`src/rtl/adc_stream_pkg.sv`:
```
// ============================================================================
// Module      : adc_stream_pkg
// Description : Shared sample type and default sizing for the ADC output stream.
// Revision    : 1.0 - initial release
// ============================================================================
`default_nettype none

package adc_stream_pkg;

    typedef logic signed [31:0] sample_t;

    localparam int DROP_CNT_W_DEFAULT = 16;
    localparam int FIFO_DEPTH_DEFAULT = 16;

endpackage

`default_nettype wire

```
`src/rtl/stream_fifo_core.sv`:
```
// ============================================================================
// Module      : stream_fifo_core
// Description : Synchronous FIFO storage, pointers and fill level; full/empty
//               are derived from the level counter only.
// Revision    : 1.0 - initial release
// ============================================================================
`default_nettype none

module stream_fifo_core #(
    parameter  int WIDTH  = 32,
    parameter  int DEPTH  = 16,
    localparam int ADDR_W = $clog2(DEPTH),
    localparam int LVL_W  = ADDR_W + 1
) (
    input  logic              clk,
    input  logic              rst_n,
    input  logic              push_req_i,
    input  logic [WIDTH-1:0]  wr_data_i,
    input  logic              pop_req_i,
    output logic [WIDTH-1:0]  rd_data_o,
    output logic [LVL_W-1:0]  level_o,
    output logic              full_o,
    output logic              empty_o,
    output logic              pop_o
);

    logic [WIDTH-1:0]  mem_q [DEPTH];
    logic [ADDR_W-1:0] wr_ptr_q, wr_ptr_d;
    logic [ADDR_W-1:0] rd_ptr_q, rd_ptr_d;
    logic [LVL_W-1:0]  level_q, level_d;
    logic              push;
    logic              pop;

    assign full_o  = (level_q == LVL_W'(DEPTH));
    assign empty_o = (level_q == '0);

    // A full FIFO still accepts a sample when the head leaves in the same cycle.
    assign pop  = pop_req_i & ~empty_o;
    assign push = push_req_i & (~full_o | pop);

    always_comb begin
        wr_ptr_d = wr_ptr_q;
        rd_ptr_d = rd_ptr_q;
        level_d  = level_q;
        if (push) wr_ptr_d = wr_ptr_q + 1'b1;
        if (pop)  rd_ptr_d = rd_ptr_q + 1'b1;
        if (push && !pop)      level_d = level_q + 1'b1;
        else if (pop && !push) level_d = level_q - 1'b1;
    end

    always_ff @(posedge clk or negedge rst_n) begin
        if (!rst_n) begin
            wr_ptr_q <= '0;
            rd_ptr_q <= '0;
            level_q  <= '0;
        end else begin
            wr_ptr_q <= wr_ptr_d;
            rd_ptr_q <= rd_ptr_d;
            level_q  <= level_d;
        end
    end

    always_ff @(posedge clk) begin
        if (push) mem_q[wr_ptr_q] <= wr_data_i;
    end

    assign rd_data_o = mem_q[rd_ptr_q];
    assign level_o   = level_q;
    assign pop_o     = pop;

endmodule

`default_nettype wire

```
`src/rtl/adc_output_fifo.sv`:
```
// ============================================================================
// Module      : adc_output_fifo
// Description : Non-stalling output buffer for the decimator stream with
//               valid/ready egress, sticky overflow and saturating drop count.
// Revision    : 1.0 - initial release
// ============================================================================
`default_nettype none

module adc_output_fifo
    import adc_stream_pkg::*;
#(
    parameter  int DATA_WIDTH = $bits(sample_t),
    parameter  int DEPTH      = FIFO_DEPTH_DEFAULT,
    parameter  int DROP_CNT_W = DROP_CNT_W_DEFAULT,
    localparam int LVL_W      = $clog2(DEPTH) + 1
) (
    input  logic                  clk,
    input  logic                  rst_n,
    input  logic [DATA_WIDTH-1:0] s_data,
    input  logic                  s_valid,
    output logic [DATA_WIDTH-1:0] m_data,
    output logic                  m_valid,
    input  logic                  m_ready,
    output logic [LVL_W-1:0]      level,
    output logic                  overflow,
    output logic [DROP_CNT_W-1:0] drop_count,
    input  logic                  clr_overflow
);

    logic [DATA_WIDTH-1:0] rd_data;
    logic                  full;
    logic                  empty;
    logic                  pop;
    logic                  drop;
    logic                  overflow_q, overflow_d;
    logic [DROP_CNT_W-1:0] drop_count_q, drop_count_d;

    stream_fifo_core #(
        .WIDTH (DATA_WIDTH),
        .DEPTH (DEPTH)
    ) u_core (
        .clk        (clk),
        .rst_n      (rst_n),
        .push_req_i (s_valid),
        .wr_data_i  (s_data),
        .pop_req_i  (m_ready),
        .rd_data_o  (rd_data),
        .level_o    (level),
        .full_o     (full),
        .empty_o    (empty),
        .pop_o      (pop)
    );

    assign drop = s_valid & full & ~pop;

    // A drop coinciding with a clear restarts the count at one rather than zero.
    always_comb begin
        overflow_d   = overflow_q;
        drop_count_d = drop_count_q;
        if (drop) begin
            overflow_d = 1'b1;
            if (clr_overflow)
                drop_count_d = DROP_CNT_W'(1);
            else if (drop_count_q != '1)
                drop_count_d = drop_count_q + 1'b1;
        end else if (clr_overflow) begin
            overflow_d   = 1'b0;
            drop_count_d = '0;
        end
    end

    always_ff @(posedge clk or negedge rst_n) begin
        if (!rst_n) begin
            overflow_q   <= 1'b0;
            drop_count_q <= '0;
        end else begin
            overflow_q   <= overflow_d;
            drop_count_q <= drop_count_d;
        end
    end

    assign m_valid    = ~empty;
    assign m_data     = m_valid ? rd_data : '0;
    assign overflow   = overflow_q;
    assign drop_count = drop_count_q;

endmodule

`default_nettype wire

```
`config.mk`:
```
export PLATFORM = asap7
export DESIGN_NAME = adc_output_fifo
export DESIGN_NICKNAME = d
export VERILOG_FILES = /design/src/rtl/adc_stream_pkg.sv /design/src/rtl/stream_fifo_core.sv /design/src/rtl/adc_output_fifo.sv
export SDC_FILE = /design/constraint.sdc
export NUM_CORES = 1
export LEC_CHECK = 0
export BUFFER_PORTS_ARGS = -buffer_cell BUFx4_ASAP7_75t_R
export CAP_MARGIN = 20
export CORE_MARGIN = 0.5
export CORE_UTILIZATION = 40
export CORNER = TC
export CTS_CLUSTER_SIZE = 10
export DETAILED_ROUTE_END_ITERATION = 8
export PLACE_DENSITY = 0.65
export RECOVER_POWER = 50
export SLEW_MARGIN = 20
export SYNTH_ARGS = -nofsm -noshare
export SYNTH_HDL_FRONTEND = slang
export SYNTH_HIERARCHICAL = 1
export SYNTH_MINIMUM_KEEP_SIZE = 0
export SYNTH_SLANG_ARGS = --single-unit
```
`constraint.sdc`:
```
# times in ps, capacitances in fF
create_clock -name clk -period 420 [get_ports clk]
set_input_delay 84 -clock clk [delete_from_list [all_inputs] [get_ports clk]]
set_output_delay 84 -clock clk [all_outputs]
set_load 0.5 [all_outputs]
```
Word-level counts from Yosys, hierarchy flattened. Memories as Yosys holds them, arrays and structs flattened. Cells that the tools add are included.

Bitwise operators: 8. Equality and inequality tests: 2. $add $sub $neg: 5. Reduce and logical (&&, ||, !) cells: 9. Muxes and demuxes: 11.

Operators by type and width (number): 16-bit two-way mux (4); 32-bit two-way mux (1); 16-bit by 1-bit adder with 16-bit output, second input constant (1); 16-bit != test, second input constant (1); 5-bit two-way mux (2); 4-bit by 1-bit adder with 4-bit output, second input constant (2); 2-bit nonzero test (3); 5-bit by 1-bit adder with 5-bit output, second input constant (1); 5-bit == test, second input constant (1); 5-bit logical NOT (1); 5-bit by 1-bit subtractor with 5-bit output, second input constant (1); 1-bit AND (4); 1-bit two-way mux (4); 1-bit NOT (3); 1-bit logical AND (2); 1-bit logical NOT (2); 2-bit AND reduction (1); 1-bit bitwise OR (1).

Memories kept: 1. RAM bits: 512. Bits in registers: 30. Output and inout bits: 55. Logic and storage cells: 41.

Memories: u_core.mem_q (depth 16, bits a word 32, rd ports 1, clocked after memory_dff 0, wr ports 1, line stream_fifo_core.sv:27) `logic [WIDTH-1:0] mem_q [DEPTH];`.

Logic depth before layout (Yosys ltp). Gate-level depths: netlist of the first run.

Word-level depth: 9. Depth in mapped cells: 10. Mapped depth without buffers: 9.

Modules after synthesis. Netlist of the first run, hierarchy kept.

By module, submodules not included: stream_fifo_core (cells each 2642, area each 345.225 µm², times used 1); adc_output_fifo (cells each 151, area each 18.327 µm², times used 1).

Worst setup path after synthesis of the first run. Ideal clock, no wire load.

Path kind: reg-to-output. Start: register u_core.rd_ptr_q[0]. End: output port m_data[19]. Required time: 336.0 ps. Stages on the path, launching flop included: 9. Buffers on the path: 2. Path slack: 46.1 ps. Data arrival time: 289.9 ps. Path through: DFFASRHQNx1 > BUFx2 > BUFx2 > AND2x2 > AO21x1 > AO22x1 > OR4x1 > OAI21x1 > AND2x2.

Word-level cells in the longest chain between the ends: 2.

RTL lines: from (decl) (line stream_fifo_core.sv:29) `logic [ADDR_W-1:0] rd_ptr_q, rd_ptr_d;`; from (signal assigned) (line stream_fifo_core.sv:58) `rd_ptr_q <= rd_ptr_d;`; memory read 16 x 32 bit; net rd_data[19] (line adc_output_fifo.sv:30) `logic [DATA_WIDTH-1:0] rd_data;`; 32-bit two-way mux (line adc_output_fifo.sv:83) `assign m_data = m_valid ? rd_data : '0;`; to (decl) (line adc_output_fifo.sv:21) `output logic [DATA_WIDTH-1:0] m_data,`.

The timed path passes the listed nets, and every way through them passes these cells.

Final worst setup path of the first run.
Start: register u_core.rd_ptr_q[0]. End: output port m_data[31].

The elaborated chain is that of the path after synthesis.

==> impl_metrics.env, run 1 <==
export IMPL_rows=111
export IMPL_slew_headroom_pct=53.0
export IMPL_path_class="flop to output port"
export IMPL_synth_cell_area_um2=364
export IMPL_drv_cap=0
export IMPL_setup_tns_ps=-2451
export IMPL_synth_area_leaders="DFFHQNx1 41%, AO21x1 15%, NOR2x1 11%"
export IMPL_layout_nets=2910
export IMPL_cts_made_buffers=60
export IMPL_power_frac_comb_pct=46.4
export IMPL_die_area_um2=970
export IMPL_slowest_stage="DFFASRHQNx1"
export IMPL_reg2reg_depth=7
export IMPL_cts_tree="built"
export IMPL_reg2reg_setup_slack_ps=38
export IMPL_dp_hpwl_um=4770
export IMPL_maxSlewViolCount=0
export IMPL_setup_violations_final=32
export IMPL_cp_end_kind="output port"
export IMPL_dieWidth_um=31.1
export IMPL_yosysUniqueCellTypes=43
export IMPL_drt_pass1_iterations=4
export IMPL_critPathLaunchType="flop"
export IMPL_clkPwrFrac_pct=16.5
export IMPL_max_stage_delay_ps=59
export IMPL_path_buf_inv=4
export IMPL_p_sw_mw=3.00
export IMPL_gr_total_overflow=0
export IMPL_drc=0
export IMPL_wl_um=8360
export IMPL_vias_per_cell=7.79
export IMPL_seq_area_um2=161
export IMPL_fillers=4137
export IMPL_rsz0062_at_grt="true"
export IMPL_boundaryPins=92
export IMPL_n_antenna_cell=0
export IMPL_switching_share_pct=31.4
export IMPL_min_path_type="primary input to asynchronous set/reset pin"
export IMPL_multi_input_area_um2=177
export IMPL_synth_area_leader_cell="DFFHQNx1"
export IMPL_cts_path_max_buffers=3
export IMPL_finalCritPeriodShare_pct=120
export IMPL_syn_avg_cell_area_um2=0.130
export IMPL_gp_congestion=0.540
export IMPL_die_h_um=31.1
export IMPL_cts_sinks=542
export IMPL_ant_nets=0
export IMPL_seqPwrFrac_pct=37.1
export IMPL_setup_slack_ps=-83.9
export IMPL_peakVddDrop_uv=7610
export IMPL_portBuffers=91
export IMPL_core_area_um2=901
export IMPL_clock_fmax_ghz=1.98
export IMPL_m2_length_um=3470
export IMPL_cp_startpoint="u_core/rd_ptr_q[0]"
export IMPL_ys_seq_elements=542
export IMPL_power_density_nw_per_um2=23600
export IMPL_syn_inst=2793
export IMPL_synth_flop_cell="DFFHQNx1"
export IMPL_place_area_um2=371
export IMPL_synthArstFlopShare_pct=5.54
export IMPL_worstPathMaxFanout=9
export IMPL_r2r_start="u_core/level_o[0]"
export IMPL_cellInternalPower_mw=6.55
export IMPL_required_ps=336
export IMPL_wl_per_cell_um=2.65
export IMPL_htreeDepth=2
export IMPL_root_buffer="BUFx8"
export IMPL_cp_arrival_ps=420
export IMPL_finalInstanceArea_um2=405
export IMPL_status="finished, violations left"
export IMPL_critPathTopFamily="compound AO/OA/AOI/OAI gates"
export IMPL_path_cells="BUFx6f -> BUFx12f -> BUFx12f -> OR2x2 -> OA211x2 -> AO21x1 -> AO221x1 -> OAI21x1 -> AND2x4 -> BUFx6f"
export IMPL_grt_pass1_wl_um=12300
export IMPL_path_clk_slew_ps=12
export IMPL_wl_m4_um=797
export IMPL_drive_gt1_share_pct=26.5
export IMPL_vias=24613
export IMPL_grt_usage_pct=9.89
export IMPL_grt_pass1_vias=22583
export IMPL_grt_max_degree=65
export IMPL_final_cell_count_no_fill=3158
export IMPL_violations="setup timing"
export IMPL_netlist_area_leader_share_pct=41.1
export IMPL_regToRegEndpoint="u_core/mem_q[11][7]"
export IMPL_m3_length_um=3910
export IMPL_fin_util_pct=44.9
export IMPL_drt_iter0_drc=611
export IMPL_yosys_top_cells_count="618 x AO21x1, 512 x DFFHQNx1, 465 x NOR2x1"
export IMPL_start_util_pct=40.3
export IMPL_synth_yosys_warnings=33
export IMPL_dp_cells=3029
export IMPL_area_growth_pct=11.4
export IMPL_seq_area_frac_synth_pct=44.2
export IMPL_clk_latency_ps=108
export IMPL_yosysMostFrequentCell="AO21x1"
export IMPL_finClkSkew_ps=13.7
export IMPL_leakage_nw=346
export IMPL_hold_violations=0
export IMPL_fin_crit_ps=504
export IMPL_worst_slew_pin_slew_ps=150
-- cell usage in the layout (no fill, tap or decap), drive strengths merged --
cell and instances:
OR3 26, OR5 4, OA33 2, OR4 31, OA211 124, AO21 650
CKINVDC 3, AOI21 3, NAND2 123, OR2 50, OA21 36, AO22 37
TIEHI 30, INV 118, DFFASRHQN 30, XNOR2 10, AO32 2, FA 1
AND2 182, OA22 1, NOR2 465, AO221 27, AOI22 1, AND3 46
AND5 1, BUF 303, OAI21 49, AOI211 1, MAJ 2, DFFHQN 512
AND4 8, OAI22 1, NOR3 1
-- per-stage QoR --
| step | power (mW) | hold slack, ps | setup slack, ps |
|---|---|---|---|
| after detailed placement | 7.51 | 52.0 | -2.66 |
| after global placement | 7.47 | 51.3 | -1.15 |
| after global routing | 9.85 | 6.82 | -97.3 |
| after CTS | 9.41 | 2.11 | -84.2 |
| after floorplan | 6.85 | 50.2 | 46.1 |
| final | 9.55 | 13.1 | -83.9 |
-- how the worst max path moves through the flow --
stage	to	slack, ps	cells past startpoint
6_report	m_data[31]	-84	10
5_1_grt	m_data[29]	-97	10
4_1_cts	m_data[12]	-84	10
3_5_place_dp	m_data[3]	-3	9
3_3_place_gp	m_data[3]	-1	9
2_1_floorplan	m_data[19]	46	8
-- sequential cells by signal (all words and copies together), names as in the netlist --
signal	count
drop_count	16
overflow	1
u_core/level_o	5
u_core/mem_q	512
u_core/rd_ptr_q	4
u_core/wr_ptr_q	4
-- layout make-up --
cell class / instances / area share, %
clock buffer: 66 / 4.68
timing repair buffer: 237 / 7.89
tap: 278 / 2.00
tie: 30 / 0.324
multi-input combinational: 1884 / 43.7
clock inverter: 4 / 0.317
inverter: 115 / 1.31
sequential: 542 / 39.7
timing repair inverter: 2 / 0.0720
-- per-layer routing --
layer  vias up  share of wire [%]  GRT usage (%)
M7           -                  0              0
M3        1373                 47           19.6
M1        9475                  -              -
M6           0                  0              0
M2       13621                 41           24.9
M5           0                2.2           1.82
M4         144                9.5           1.96
-- worst register-to-register path: cells and delay by family (launching register included) --
family / cells / stage delay (ps)
AND/OR/NAND/NOR: 3 / 145
buffers and inverters: 2 / 85
AO/OA/AOI/OAI: 2 / 69
flip-flops: 1 / 60
-- what timing repair did --
action                                 CTS  global route
setup endpoints to repair               33            33
hold buffers                             3             0
pin swaps                               18            16
gates resized for setup                132            68
endpoints found under the hold margin   30             0
setup buffers                           16             9
gates cloned                            20            12
-- kinds of logic after synthesis --
group           Yosys count  share of synthesized area, %
compound gates          934                          25.2
xor+xnor                 10                         0.441
fa+ha+maj                 3                         0.128
buf+inv                 366                          7.26
flops                   542                          44.2
other cells               2                        0.0241
simple gates            936                          22.8
-- power groups by stage --
stage / Combinational [mW] / Clock (mW) / Sequential [mW]
after floorplan: 3.34 / 0 / 3.52
after global placement: 3.90 / 0 / 3.57
after detailed placement: 3.93 / 0 / 3.58
after CTS: 4.28 / 1.59 / 3.54
after global routing: 4.62 / 1.64 / 3.58
final: 4.43 / 1.58 / 3.54
(Power assumes the default switching activity.)
==> inputs of run 2 (changes only) <==
--- a/config.mk
+++ b/config.mk
@@ -8,11 +8,11 @@
 export BUFFER_PORTS_ARGS = -buffer_cell BUFx4_ASAP7_75t_R
 export CAP_MARGIN = 20
 export CORE_MARGIN = 0.5
-export CORE_UTILIZATION = 40
+export CORE_UTILIZATION = 60
 export CORNER = TC
 export CTS_CLUSTER_SIZE = 10
 export DETAILED_ROUTE_END_ITERATION = 8
-export PLACE_DENSITY = 0.65
+export PLACE_DENSITY = 0.87
 export RECOVER_POWER = 50
 export SLEW_MARGIN = 20
 export SYNTH_ARGS = -nofsm -noshare
==> run 2 against run 1 <==
Against the previous run: the flow still finishes with violations (setup timing); clock power is essentially flat; register-to-register slack worse by 61 ps; clock-buffer cell count is 1 higher; critical path type unchanged.
==> impl_metrics.env, run 2 (same netlist as run 1, synthesis figures left out) <==
export IMPL_status="finished, violations left"
export IMPL_violations="setup timing"
export IMPL_worst_slew_pin_slew_ps=214
export IMPL_dieWidth_um=25.6
export IMPL_cp_end_kind="output port"
export IMPL_final_cell_count_no_fill=3042
export IMPL_die_area_um2=656
export IMPL_path_class="flop to output port"
export IMPL_worstPathMaxFanout=70
export IMPL_portBuffers=91
export IMPL_cts_path_max_buffers=3
export IMPL_area_growth_pct=9.05
export IMPL_htreeDepth=2
export IMPL_p_total_mw=9.44
export IMPL_final_cell_mix="618 x AO21x1, 512 x DFFHQNx1, 465 x NOR2x1"
export IMPL_boundaryPins=92
export IMPL_drive_gt1_share_pct=25.9
export IMPL_wl_per_cell_um=2.63
export IMPL_clkPwrFrac_pct=16.7
export IMPL_rsz0062_at_grt="true"
export IMPL_leakage_nw=334
export IMPL_power_frac_comb_pct=45.7
export IMPL_slowest_stage="OA211x2"
export IMPL_dp_cells=2924
export IMPL_peakVddDrop_uv=7140
export IMPL_layout_nets=2890
export IMPL_cp_arrival_ps=428
export IMPL_path_clk_slew_ps=12
export IMPL_drt_pass1_iterations=6
export IMPL_cts_sinks=542
export IMPL_hold_violations=0
export IMPL_finClkSkew_ps=11.9
export IMPL_rows=91
export IMPL_p_sw_mw=2.96
export IMPL_switching_share_pct=31.4
export IMPL_min_path_type="primary input to asynchronous set/reset pin"
export IMPL_grt_pass1_vias=22939
export IMPL_reg2reg_depth=10
export IMPL_setup_violations_final=94
export IMPL_grt_pass1_wl_um=12200
export IMPL_setup_tns_ps=-2988
export IMPL_cts_tree="built"
export IMPL_power_density_nw_per_um2=23800
export IMPL_start_util_pct=60.2
export IMPL_max_stage_delay_ps=60
export IMPL_ant_nets=0
export IMPL_drc=0
export IMPL_drt_iter0_drc=660
export IMPL_slew_headroom_pct=33.0
export IMPL_drv_cap=0
export IMPL_gp_congestion=0.566
export IMPL_cellInternalPower_mw=6.47
export IMPL_clk_latency_ps=106
export IMPL_vias_per_cell=8.17
export IMPL_layout_cells_most_common="AO21x1"
export IMPL_wl_um=8000
export IMPL_critPathLaunchType="flop"
export IMPL_path_cells="BUFx6f -> BUFx10 -> OA211x2 -> OR4x1 -> AND3x1 -> AND2x2 -> BUFx4"
export IMPL_fin_crit_ps=512
export IMPL_die_h_um=25.6
export IMPL_n_antenna_cell=0
export IMPL_core_area_um2=604
export IMPL_root_buffer="BUFx8"
export IMPL_seqPwrFrac_pct=37.6
export IMPL_clock_fmax_ghz=1.95
export IMPL_maxSlewViolCount=0
export IMPL_crit_cells=7
export IMPL_vias=24860
export IMPL_dp_slack_ps=4.71
export IMPL_finalCritPeriodShare_pct=122
export IMPL_critPathTopFamily="buffers and inverters"
export IMPL_cts_made_buffers=60
export IMPL_required_ps=336
export IMPL_gr_total_overflow=0
export IMPL_regMostFlops="u_core/mem_q"
export IMPL_grt_max_degree=71
export IMPL_largest_register_ffs=512
export IMPL_path_buf_inv=3
export IMPL_dp_hpwl_um=4430
export IMPL_grt_usage_pct=14.5
export IMPL_setup_slack_ps=-92.2
==> run 2: changes by cell type in the layout (fill, tap and decap cells not counted), sizes merged <==
cell / delta
BUF: -18
INV: +1
AND2: -1
CKINVDC: -2
==> run 2: metrics by stage <==
stage               instance area [µm²]  utilization (%)  hold WS, ps
floorplan                           365                -         50.2
global placement                    368             60.9         51.6
detailed placement                  368             60.9         52.0
CTS                                 397             65.8         4.45
global route                        396             65.7         16.1
finish                              396             65.7         19.8
==> run 2: area by class of cell <==
| class | count | area [µm²] |
|---|---|---|
| Inverter | 115 | 5.25 |
| Sequential cell | 542 | 161 |
| Multi-Input combinational cell | 1883 | 177 |
| Timing Repair inverter | 2 | 0.175 |
| Fill cell | 2715 | 207 |
| Clock inverter | 3 | 0.612 |
| Tap cell | 182 | 5.31 |
| Timing Repair Buffer | 218 | 27.2 |
| Clock buffer | 67 | 19.3 |
| Tie cell | 30 | 1.31 |
==> run 2: timing repair <==
action | 4_1_cts | 5_1_grt
gates resized for setup | 104 | 19
pin swaps | 33 | 15
setup endpoints to repair | 33 | 33
setup buffers | 19 | 2
hold endpoints to repair | 30 | 0
gates cloned | 26 | 0
hold buffers | 1 | 0
==> run 2: worst paths after layout <==
check                                         start              endpoint  slack (ps)
worst min-delay path                          rst_n    u_core/rd_ptr_q[2]          20
min in group clk                         s_data[28]  u_core/mem_q[14][28]          22
worst max register to register    u_core/level_o[3]   u_core/mem_q[7][18]         -22
max in group asynchronous                     rst_n         drop_count[7]         358
worst min register to register  u_core/mem_q[14][4]   u_core/mem_q[14][4]          52
worst max-delay path             u_core/rd_ptr_q[1]            m_data[26]         -92
==> run 2: worst reg2reg max path, stage by stage, from the launching register on <==
cell         delay (ps)
DFFASRHQNx1          72
AND4x1               29
BUFx2                20
BUFx2                19
BUFx2                26
NAND2x1              18
BUFx2                37
AND3x1               36
BUFx4f               72
NOR2x1               71
AO21x1               29
==> run 2: power by group through the flow <==
stage          clock network, mW  logic [mW]  registers (mW)
2_1_floorplan                  0        3.34            3.52
3_3_place_gp                   0        3.85            3.56
3_5_place_dp                   0        3.90            3.58
4_1_cts                     1.57        4.26            3.54
5_1_grt                     1.62        4.47            3.59
6_report                    1.58        4.31            3.55
==> run 2: layer usage <==
layer | vias to the layer above | wire [µm] | track usage, %
M5 | 4 | 197 | 2.82
M3 | 1923 | 3900 | 29.9
M2 | 13275 | 2790 | 35.0
M4 | 224 | 1110 | 3.14
M7 | - | 0 | 0
M6 | 0 | 4 | 0
M1 | 9434 | - | -
